$ cat src/rtl/seq_mult_ctrl.sv
// Shift-add WIDTH x WIDTH multiplier; optional signed mode via SEQ_MULT_SIGNED_EN.
// Latency: done pulses in the cycle after edge k+WIDTH for a start accepted at edge k.
// No backpressure: start is honoured only in IDLE, ignored while busy or done.
module seq_mult_ctrl #(
   parameter int WIDTH = 32
) (
   input  logic               clk,
   input  logic               reset,
   input  logic               start,
   input  logic [WIDTH-1:0]   multiplicand,
   input  logic [WIDTH-1:0]   multiplier,
`ifdef SEQ_MULT_SIGNED_EN
   input  logic               is_signed,
`endif
   output logic [2*WIDTH-1:0] product,
   output logic               busy,
   output logic               done
);

   localparam int CW = $clog2(WIDTH);

   typedef enum logic [1:0] {IDLE, CALC, DONE} state_t;

   state_t               state;
   state_t               state_nxt;
   logic [CW-1:0]        cnt;
   logic [WIDTH-1:0]     mcand;
   logic                 sign;
   logic                 last;
   logic [WIDTH:0]       sum;
   logic [2*WIDTH-1:0]   shifted;
   logic [WIDTH-1:0]     a_load;
   logic [WIDTH-1:0]     b_load;
   logic                 sign_load;

   assign last = (cnt == CW'(WIDTH - 1));

   // Upper half keeps its carry so the shift never loses the top bit.
   always_comb begin
      sum = {1'b0, product[2*WIDTH-1:WIDTH]} + (product[0] ? {1'b0, mcand} : '0);
   end

   assign shifted = {sum, product[WIDTH-1:1]};

`ifdef SEQ_MULT_SIGNED_EN
   // Signed operands run through the unsigned datapath as magnitudes.
   always_comb begin
      a_load    = multiplicand;
      b_load    = multiplier;
      sign_load = 1'b0;
      if (is_signed) begin
         if (multiplicand[WIDTH-1]) a_load = -multiplicand;
         if (multiplier[WIDTH-1])   b_load = -multiplier;
         sign_load = multiplicand[WIDTH-1] ^ multiplier[WIDTH-1];
      end
   end
`else
   assign a_load    = multiplicand;
   assign b_load    = multiplier;
   assign sign_load = 1'b0;
`endif

   always_ff @(posedge clk) begin
      if (reset) state <= IDLE;
      else       state <= state_nxt;
   end

   always_comb begin
      state_nxt = state;
      case (state)
         IDLE:    if (start) state_nxt = CALC;
         CALC:    if (last)  state_nxt = DONE;
         DONE:    state_nxt = IDLE;
         default: state_nxt = IDLE;
      endcase
   end

   always_comb begin
      busy = 1'b0;
      done = 1'b0;
      case (state)
         CALC:    busy = 1'b1;
         DONE:    done = 1'b1;
         default: ;
      endcase
   end

   always_ff @(posedge clk) begin
      if (reset) begin
         product <= '0;
         cnt     <= '0;
         mcand   <= '0;
         sign    <= 1'b0;
      end else begin
         case (state)
            IDLE: begin
               if (start) begin
                  mcand   <= a_load;
                  product <= {{WIDTH{1'b0}}, b_load};
                  cnt     <= '0;
                  sign    <= sign_load;
               end
            end
            CALC: begin
               cnt <= cnt + 1'b1;
               if (last && sign) product <= -shifted;
               else              product <= shifted;
            end
            default: ;
         endcase
      end
   end

endmodule

$ cat config.mk
export PLATFORM = asap7
export DESIGN_NAME = seq_mult_ctrl
export DESIGN_NICKNAME = d
export VERILOG_FILES = /design/src/rtl/seq_mult_ctrl.sv
export SDC_FILE = /design/constraint.sdc
export NUM_CORES = 1
export LEC_CHECK = 0
export BUFFER_PORTS_ARGS = -buffer_cell BUFx4_ASAP7_75t_R
export CAP_MARGIN = 15
export CORE_MARGIN = 1
export CORE_UTILIZATION = 59
export CORNER = WC
export CTS_BUF_LIST = BUFx4_ASAP7_75t_R BUFx8_ASAP7_75t_R
export DETAILED_ROUTE_END_ITERATION = 7
export GPL_TIMING_DRIVEN = 0
export PLACE_DENSITY = 0.8
export SYNTH_ARGS = -nofsm -noshare
export SYNTH_HDL_FRONTEND = slang
export SYNTH_SLANG_ARGS = --single-unit
$ cat constraint.sdc
# times in ps, capacitances in fF
create_clock -name clk -period 925 [get_ports clk]
set_clock_uncertainty 15 [all_clocks]
set_input_delay 185 -clock clk [delete_from_list [all_inputs] [get_ports clk]]
set_output_delay 185 -clock clk [all_outputs]
set_load 1 [all_outputs]
==> metrics.cfg, run 1 <==
[clock_network]
cts_buffers=9
cts_num_sinks=103
cts_tree=done
cts_root_buffer=BUFx4
clockBufferDepth=2
cts.clk_slew.worst_paths_ps=53
clk_latency_ps=103
cts_hold_buf=0
h-tree-depth=3

[finish]
fin_cells=1130
final_nets=1095
filler_cell_count=1016
mostFrequentLayoutCells=BUFx4 (140), BUFx2 (108), DFFHQNx1 (103)
layout-drive-gt1-share_pct=48.2
area_growth_pct=17.7
diodes=0
final_common_cell=BUFx4

[pwr]
internal-power_uw=163
power.switching_uw=78.1
irDropWorstVdd_v=0.000816
swShare_pct=32.1
pwr-share-seq_pct=48.6
power_frac_comb_pct=26.2
power_frac_clock_pct=25.2
powerDensity_nw_per_um2=1930
p_leak_uw=1.77
power_uw=243

[global_routing]
grt_pass1_vias=7773
gr-total-overflow=0
grt_pass1_wl_um=3730
grt.total_usage_pct=11.8
grt_max_degree=21

[status]
status=completed

[die]
die_area_sq_um=240
start_util_pct=60.3
rows=49
die_h_um=15.5
ios=133
coreArea_sq_um=178
die_x_um=15.5

[routing]
vias=8423
drt_iter0_markers=201
wl_m3_um=1100
totalWireLength_um=2340
viasPerCell=7.45
drc=0
ant_nets=0
m4_length_um=256
dr.pass1.iters=4
wl_m2_um=884
routedWlPerCell_um=2.07

[logic_synthesis]
yosysTopAreaCellShare_pct=28.0
ys_types=39
yosysSeqAreaShare_pct=28.0
synth.area.top_cells=DFFHQNx1 (28%), OA211x2 (8.6%), BUFx2 (7.3%)
syn_area_sq_um=107
synth_seq_cells=103
syn_inst=883
synth_nets=951
async_flop_share_pct=0
yosys.area.top_type=DFFHQNx1
synth_warnings=1
syn_avg_cell_area_sq_um=0.122
ys.flop_type=DFFHQNx1

[setup_path]
cp_max_fo=19
required_ps=994
criticalPathCategory=reg2reg
cp-end-kind=flip-flop
reg2regPathDepth=16
crit_path_start_kind=flip-flop
arrival_ps=965

[timing]
setup_viol=0
worst_pin_slew_ps=125
slew_headroom_pct=61.0
holdWs_ps=75.5
rsz0062_at_grt=false
timing.final.max_slew_violations=0
fin_crit_sh_pct=96.9
hold_viol=0
finalCriticalPeriod_ps=896
fmax_mhz=1120

[placement]
io_buffers=131
routabilityCongestion=0.579
dp_hpwl_um=1760
placed_cells=1112

[hold_path]
whs_path_depth=1
hp-class=reg2reg

[run]
max_cap_viol_count=0

-- power by group through the flow --
stage	logic (uW)	clock network, uW	registers [uW]
final	63.8	61.2	118
after global routing	66.7	64.9	119
after CTS	63.8	61.6	118
after detailed placement	63.5	0	122
after global placement	63.3	0	122
after floorplan	45.2	0	122
-- state kept, by name, summed over array words and instances, names as in the netlist --
| signal | flops |
|---|---|
| product | 64 |
| cnt | 5 |
| mcand | 32 |
| state | 2 |
-- cell usage after synthesis, types with 19 or more instances --
| cell type | number |
|---|---|
| XNOR2x2 | 29 |
| OR3x1 | 28 |
| AOI211x1 | 35 |
| AO21x1 | 44 |
| NAND2x1 | 71 |
| AND2x2 | 37 |
| BUFx2 | 107 |
| NOR2x1 | 35 |
| AO32x1 | 29 |
| OAI21x1 | 19 |
| XOR2x2 | 21 |
| DFFHQNx1 | 103 |
| AND3x1 | 21 |
| OA211x2 | 79 |
| INVx1 | 94 |
| OA21x2 | 19 |
-- critical path: stages, from the launching register on --
cell and delay [ps]:
DFFHQNx1 93, BUFx4f 47, BUFx3 56, BUFx3 82, NOR2x1 43, FAx1 41
BUFx3 45, AOI21x1 14, OA211x2 63, OA211x2 53, OA211x2 62, AO21x1 46
AO21x1 47, AO221x1 53, XOR2x2 52, AO32x1 35, BUFx2 27
-- metal layers --
layer	global-route usage, %	part of all wire [%]	vias up
M1	-	-	3316
M2	27.8	38	4489
M3	22.8	47	510
M4	3.51	11	106
M5	3.59	4.1	2
M6	0	0	0
M7	0	0	-
-- what timing repair did --
action                                  4_1_cts  5_1_grt
setup buffers                                 3        0
resized for setup                             0        0
endpoints found under the setup margin        8        0
-- cells by family after synthesis --
kind of cell | count (synthesis) | synth area share (%)
fa+ha+maj | 14 | 1.78
xor+xnor | 51 | 7.63
compound gates | 266 | 30.7
buf+inv | 217 | 12.5
flops | 103 | 28.0
simple gates | 232 | 19.4
-- through the flow --
step	utilization, %	setup TNS [ps]	worst slack (ps)	cell area (sq um)
CTS	71.0	0	36.9	126
floorplan	-	0	38.7	107
global placement	69.5	-178	-57.1	124
global route	71.0	0	3.40	126
finish	71.0	0	28.7	126
detailed placement	69.5	-197	-59.2	124
-- layout make-up --
class                   instances  area, sq um  area share [%]
well taps                      98         2.86            2.26
inverters                      96         4.23            3.35
multi-input cells             563         63.8            50.5
plain buffers                 120         9.16            7.25
repair buffers                134         13.6            10.8
clock buffers                   9        0.919           0.727
flip-flops and latches        103         30.0            23.8
clock inverters                 7         1.66            1.32
-- path summary, 6_finish.rpt --
kind,start,endpoint,slack (ps)
min,product[17]$_SDFFE_PP0P_,product[17]$_SDFFE_PP0P_,76
max reg2reg,product[0]$_SDFFE_PP0P_,product[61]$_SDFFE_PP0P_,29
max,product[0]$_SDFFE_PP0P_,product[61]$_SDFFE_PP0P_,29
min reg2reg,product[17]$_SDFFE_PP0P_,product[17]$_SDFFE_PP0P_,76
Note: power is estimated with default switching activity, not from simulation.
==> run 2: changes to the inputs <==
- ABC_AREA: not set -> 1
- CORE_UTILIZATION: 59 -> 60
- SLEW_MARGIN: not set -> 20
==> metrics.cfg, run 2 <==
[global_routing]
grt_max_degree=19  ; was 21
grt.total_usage_pct=12.5  ; was 11.8%
gr-total-overflow=0  ; unchanged
grt_pass1_wl_um=4290  ; was 3730 um
grt_pass1_vias=8850  ; was 7773

[clock_network]
cts_num_sinks=103  ; unchanged
h-tree-depth=3  ; unchanged
post-cts-setup-buffers=0  ; was 3
cts.repair.resized=0  ; unchanged
clk_latency_ps=103  ; about the same
cts.clk_slew.worst_paths_ps=50  ; was 53 ps
clockBufferDepth=2  ; unchanged
cts_root_buffer=BUFx4  ; unchanged
cts_hold_buf=0  ; unchanged
cts_tree=done  ; unchanged
cts_buffers=9  ; unchanged

[logic_synthesis]
synth_common_cells=INVx1 (164), NOR2x1 (147), AOI21x1 (141)  ; was BUFx2 (107), DFFHQNx1 (103), INVx1 (94)
synth_warnings=1  ; unchanged
ys_types=30  ; was 39
async_flop_share_pct=0  ; unchanged
synth.area.top_cells=DFFHQNx1 (24%), AOI21x1 (13%), NOR2x1 (10%)  ; was DFFHQNx1 (28%), OA211x2 (8.6%), BUFx2 (7.3%)
syn_inst=1109  ; was 883
syn_area_sq_um=124  ; was 107 sq um
synth_nets=1177  ; was 951
synth_seq_cells=103  ; unchanged
yosysTopAreaCellShare_pct=24.2  ; was 28.0%
ys.flop_type=DFFHQNx1  ; unchanged
yosys.area.top_type=DFFHQNx1  ; unchanged
syn_avg_cell_area_sq_um=0.112  ; was 0.122 sq um
yosysMostFrequentCell=INVx1  ; was BUFx2
yosysSeqAreaShare_pct=24.2  ; was 28.0%

[routing]
ant_nets=0  ; unchanged
wl_m2_um=1070  ; was 884 um
viasPerCell=6.89  ; was 7.45
m4_length_um=253  ; was 256 um
vias=9367  ; was 8423
drt_iter0_markers=147  ; was 201
wl_m3_um=1290  ; was 1100 um
drc=0  ; unchanged
dr.pass1.iters=4  ; unchanged
routedWlPerCell_um=1.99  ; was 2.07 um
totalWireLength_um=2710  ; was 2340 um

[finish]
seq_area_sq_um=30.0  ; unchanged
diodes=0  ; unchanged
layout-drive-gt1-share_pct=31.2  ; was 48.2%
final_nets=1319  ; was 1095
filler_cell_count=1183  ; was 1016
mostFrequentLayoutCells=INVx1 (164), NOR2x1 (147), AOI21x1 (141), BUFx4 (141), NAND2x1 (120)  ; was BUFx4 (140), BUFx2 (108), DFFHQNx1 (103)
top_regs=product: 64 flops, mcand: 32 flops, cnt: 5 flops  ; unchanged
largest_reg_flops=64  ; unchanged
area_growth_pct=14.9  ; was 17.7%
multi_input_area_sq_um=79.8  ; was 63.8 sq um
final_common_cell=INVx1  ; was BUFx4
top_register=product  ; unchanged

[timing]
rsz0062_at_grt=false  ; unchanged
setup_viol=0  ; unchanged
holdWs_ps=81.7  ; was 75.5 ps
worst_pin_slew_ps=128  ; was 125 ps
fin_crit_sh_pct=75.1  ; was 96.9%
timing.final.max_slew_violations=0  ; unchanged
fin_setup_tns_ps=0  ; unchanged
finalCriticalPeriod_ps=695  ; was 896 ps
slew_headroom_pct=59.9  ; was 61.0%
hold_viol=0  ; unchanged
fmax_mhz=1440  ; was 1120 MHz

[setup_path]
crit_path_start_kind=flip-flop  ; unchanged
criticalPathCategory=reg2reg  ; unchanged
required_ps=989  ; was 994 ps
arrival_ps=759  ; was 965 ps
cp_max_fo=10  ; was 19
cp-end-kind=flip-flop  ; unchanged

[pwr]
power.switching_uw=77.0  ; was 78.1 uW
swShare_pct=32.0  ; was 32.1%
powerDensity_nw_per_um2=1690  ; was 1930 nW/um^2
pwr-share-seq_pct=48.2  ; was 48.6%
internal-power_uw=162  ; was 163 uW
p_leak_uw=1.90  ; was 1.77 uW
power_uw=241  ; was 243 uW
power_frac_comb_pct=27.3  ; was 26.2%
irDropWorstVdd_v=0.00126  ; was 0.000816 V
power_frac_clock_pct=24.5  ; was 25.2%

[status]
status=completed  ; unchanged

[hold_path]
hp-class=reg2reg  ; unchanged

[die]
die_area_sq_um=269  ; was 240 sq um
rows=52  ; was 49
coreArea_sq_um=201  ; was 178 sq um
die_h_um=16.4  ; was 15.5 um
ios=133  ; unchanged
die_x_um=16.4  ; was 15.5 um
start_util_pct=61.8  ; was 60.3%

[placement]
dp_hpwl_um=2240  ; was 1760 um
io_buffers=131  ; unchanged
routabilityCongestion=0.620  ; was 0.579

[run]
max_cap_viol_count=0  ; unchanged

run 2: cell types whose count changed after synthesis, moves of 40 or more:
cell     previous run  this run
AOI21x1             8       141
INVx1              94       164
NAND2x1            71       120
NOR2x1             35       147
OA211x2            79        39
OAI21x1            19        98
run 2: logic make-up after synthesis:
| kind of cell | count (synthesis) | synth area share, % |
|---|---|---|
| AO/OA/AOI/OAI | 352 | 32.0 |
| XOR/XNOR | 46 | 5.94 |
| adder cells (fa/ha/maj) | 2 | 0.270 |
| buffers and inverters | 257 | 11.6 |
| flip-flops | 103 | 24.2 |
| AND/OR/NAND/NOR | 349 | 26.0 |
run 2: area by class of cell:
cell class | count | area share (%)
clock buffers | 10 | 0.715
well taps | 104 | 2.13
inverters | 171 | 5.31
flip-flops and latches | 103 | 21.1
multi-input cells | 749 | 55.9
clock inverters | 6 | 0.726
repair buffers | 131 | 9.37
plain buffers | 86 | 4.78
run 2: power by group through the flow:
stage	combinational, uW	clock (uW)	sequential [uW]
global placement	65.3	0	120
detailed placement	65.8	0	121
floorplan	47.0	0	120
finish	65.8	58.9	116
global route	68.6	62.9	117
CTS	66.0	59.8	116
run 2: critical path: stages (launching register included):
cell      delay, ps
DFFHQNx1        117
BUFx12f          48
BUFx12f          40
NOR2x1           28
NAND2x1          24
INVx1            30
FAx1             48
INVx1            31
NAND3x1          20
OAI21x1          43
NAND2x2          28
NAND2x1          46
NAND2x1          26
AOI21x1          35
INVx2            21
NAND2x1          21
NAND2x1          18
AOI21x1          19
run 2: final timing paths:
| path | start | end | slack (ps) | depth (start not counted) |
|---|---|---|---|---|
| max reg2reg | product[0]$_SDFFE_PP0P_ | product[55]$_SDFFE_PP0P_ | 230 | 17 |
| min | cnt[4]$_SDFFE_PP0P_ | state[1]$_SDFFE_PP0P_ | 82 | 2 |
| max | product[0]$_SDFFE_PP0P_ | product[55]$_SDFFE_PP0P_ | 230 | 17 |
| min reg2reg | cnt[4]$_SDFFE_PP0P_ | state[1]$_SDFFE_PP0P_ | 82 | 2 |
run 2: layer usage:
metal | vias up | track usage [%] | part of all wire [%]
M7 | - | 0 | 0
M3 | 494 | 25.1 | 48
M1 | 3794 | - | -
M5 | 0 | 2.53 | 3.1
M2 | 4981 | 29.2 | 40
M6 | 0 | 0 | 0
M4 | 98 | 3.81 | 9.3
run 2: metrics by stage:
step	area, sq um	worst slack, ps	util, %	instances
finish	143	230	71.0	1360
global route	143	204	71.0	1360
CTS	143	238	71.0	1360
detailed placement	141	246	70.0	1344
global placement	141	252	70.0	1344
floorplan	124	314	-	1109
==> run 3: changes to the inputs <==
- clock period: 925 -> 700 ps (I/O delays scaled with it)
==> metrics.cfg, run 3 (synthesized netlist as in run 2, its figures left out) <==
[finish]
mostFrequentLayoutCells=INVx1 (164), NOR2x1 (147), AOI21x1 (141), BUFx4 (141), NAND2x1 (119)  ; was INVx1 (164), NOR2x1 (147), AOI21x1 (141), BUFx4 (141), NAND2x1 (120)
largest_reg_flops=64  ; unchanged
multi_input_area_sq_um=79.8  ; about the same
final_nets=1320  ; was 1319
diodes=0  ; unchanged
final_common_cell=INVx1  ; unchanged
top_regs=product: 64 flops, mcand: 32 flops, cnt: 5 flops  ; unchanged
final_util_pct=71.1  ; was 71.0%
seq_area_sq_um=30.0  ; unchanged
layout-drive-gt1-share_pct=31.3  ; was 31.2%
area_growth_pct=15.0  ; was 14.9%
filler_cell_count=1182  ; was 1183
top_register=product  ; unchanged
fin_cells=1361  ; was 1360

[routing]
ant_nets=0  ; unchanged
drc=0  ; unchanged
viasPerCell=6.88  ; was 6.89
drt_iter0_markers=120  ; was 147
totalWireLength_um=2700  ; was 2710 um
vias=9361  ; was 9367
routedWlPerCell_um=1.99  ; about the same
dr.pass1.iters=4  ; unchanged

[setup_path]
arrival_ps=729  ; was 759 ps
cp_slowest_cell=DFFHQNx1  ; unchanged
reg2regPathDepth=17  ; unchanged
reg2reg_from=product[0]$_SDFFE_PP0P_  ; unchanged
crit_path_start_kind=flip-flop  ; unchanged
r2r-end=product[55]$_SDFFE_PP0P_  ; unchanged
cpPeakStageDelay_ps=113  ; was 117 ps
criticalPathCategory=reg2reg  ; unchanged
critPathTopFamily=simple AND/OR/NAND/NOR gates  ; unchanged
required_ps=764  ; was 989 ps
crit_start=product[0]$_SDFFE_PP0P_  ; unchanged
path_cells=BUFx12f -> BUFx12f -> NOR2x1 -> NAND2x1 -> INVx1 -> FAx1 -> INVx1 -> NAND3x1 -> OAI21x1 -> NAND2x2 -> NAND2x2 -> NAND2x1 -> AOI21x1 -> INVx2 -> NAND2x1 -> NAND2x1 -> AOI21x1  ; was BUFx12f -> BUFx12f -> NOR2x1 -> NAND2x1 -> INVx1 -> FAx1 -> INVx1 -> NAND3x1 -> OAI21x1 -> NAND2x2 -> NAND2x1 -> NAND2x1 -> AOI21x1 -> INVx2 -> NAND2x1 -> NAND2x1 -> AOI21x1
cp_max_fo=10  ; unchanged
cpMostUsedCell=NAND2x1  ; unchanged
cp-end-kind=flip-flop  ; unchanged
cp_num_buf_inv=5  ; unchanged
r2r_setup_slack_ps=35  ; was 230 ps

[hold_path]
min_from=reset  ; was cnt[4]$_SDFFE_PP0P_
hp-class=in2reg  ; was reg2reg
whs_path_depth=2  ; unchanged
hold_end=product[43]$_SDFFE_PP0P_  ; was state[1]$_SDFFE_PP0P_

[status]
status=completed  ; unchanged

[timing]
rsz0062_at_grt=false  ; unchanged
fmax_mhz=1500  ; was 1440 MHz
hold_viol=0  ; unchanged
setup_viol=0  ; unchanged
fin_crit_sh_pct=94.9  ; was 75.1%
holdWs_ps=56.1  ; was 81.7 ps
fin_setup_tns_ps=0  ; unchanged
slew_headroom_pct=60.5  ; was 59.9%
worst_pin_slew_ps=126  ; was 128 ps
timing.final.max_slew_violations=0  ; unchanged
finalCriticalPeriod_ps=665  ; was 695 ps

[clock_network]
cts_root_buffer=BUFx4  ; unchanged
cts.clk_slew.worst_paths_ps=51  ; was 50 ps
cts_buffers=9  ; unchanged
clockBufferDepth=2  ; unchanged
h-tree-depth=3  ; unchanged
clk_latency_ps=103  ; about the same
cts_num_sinks=103  ; unchanged
cts_hold_buf=0  ; unchanged
cts_tree=done  ; unchanged

[run]
max_cap_viol_count=0  ; unchanged

[placement]
routabilityCongestion=0.620  ; unchanged
dp_hpwl_um=2240  ; unchanged
io_buffers=131  ; unchanged
placed_cells=1344  ; unchanged

[pwr]
power_uw=318  ; was 241 uW
p_leak_uw=1.90  ; about the same
irDropWorstVdd_v=0.00165  ; was 0.00126 V
powerDensity_nw_per_um2=2230  ; was 1690 nW/um^2

[die]
ios=133  ; unchanged
start_util_pct=61.8  ; unchanged
coreArea_sq_um=201  ; unchanged
die_area_sq_um=269  ; unchanged
rows=52  ; unchanged
die_x_um=16.4  ; unchanged
die_h_um=16.4  ; unchanged

[global_routing]
grt.total_usage_pct=12.5  ; unchanged
grt_max_degree=19  ; unchanged
grt_pass1_vias=8850  ; unchanged
grt_pass1_wl_um=4290  ; unchanged
gr-total-overflow=0  ; unchanged

run 3: cell count changes in the layout (fill, tap and decap cells not counted), sizes merged:
cell	change
BUF	+1
run 3: final cells by class:
cell class / count / share of cell area [%]
Timing Repair Buffer: 132 / 9.41
Tap cell: 104 / 2.12
Buffer: 86 / 4.78
Sequential cell: 103 / 21.0
Clock inverter: 6 / 0.725
Multi-Input combinational cell: 749 / 55.9
Inverter: 171 / 5.31
Clock buffer: 10 / 0.715
run 3: stage by stage:
| step | instance area (sq um) | setup WS, ps |
|---|---|---|
| floorplan | 124 | 89.3 |
| global placement | 141 | 26.6 |
| detailed placement | 141 | 20.5 |
| CTS | 143 | 13.0 |
| global route | 143 | 6.25 |
| finish | 143 | 35.4 |
run 3: how the worst max path moves through the flow:
stage / endpoint / slack [ps] / cells after the start
floorplan: product[55]$_SDFFE_PP0P_ / 89 / 17
global route: product[55]$_SDFFE_PP0P_ / 6 / 17
global placement: product[55]$_SDFFE_PP0P_ / 27 / 17
CTS: product[55]$_SDFFE_PP0P_ / 13 / 17
finish: product[55]$_SDFFE_PP0P_ / 35 / 17
detailed placement: product[55]$_SDFFE_PP0P_ / 21 / 17
run 3: timing repair:
action | in CTS | in global routing
setup buffers | 0 | 1
gates resized for setup | 0 | 1
endpoints found under the setup margin | 0 | 3
run 3: report_power, final:
group	leakage, uW	switching, uW	internal, uW
combinational	1.60	42.6	42.3
clock	0.0277	52.6	25.3
sequential	0.276	6.62	146
run 3: metal layers:
metal  up-vias  track usage (%)  share of wire [%]  routed length (um)
M7           -                0                  0                   0
M4          95             3.81                9.7                 263
M1        3796                -                  -                   -
M5           2             2.53                3.2                  86
M2        4956             29.2                 39                1060
M3         512             25.1                 48                1290
M6           0                0                  0                   0
run 3: worst register-to-register path: cells and delay by family (launching register included):
family	cells	stage delay, ps
AND/OR/NAND/NOR	8	203
adder cells (fa/ha/maj)	1	44
AO/OA/AOI/OAI	3	95
flip-flops	1	113
buffers and inverters	5	175
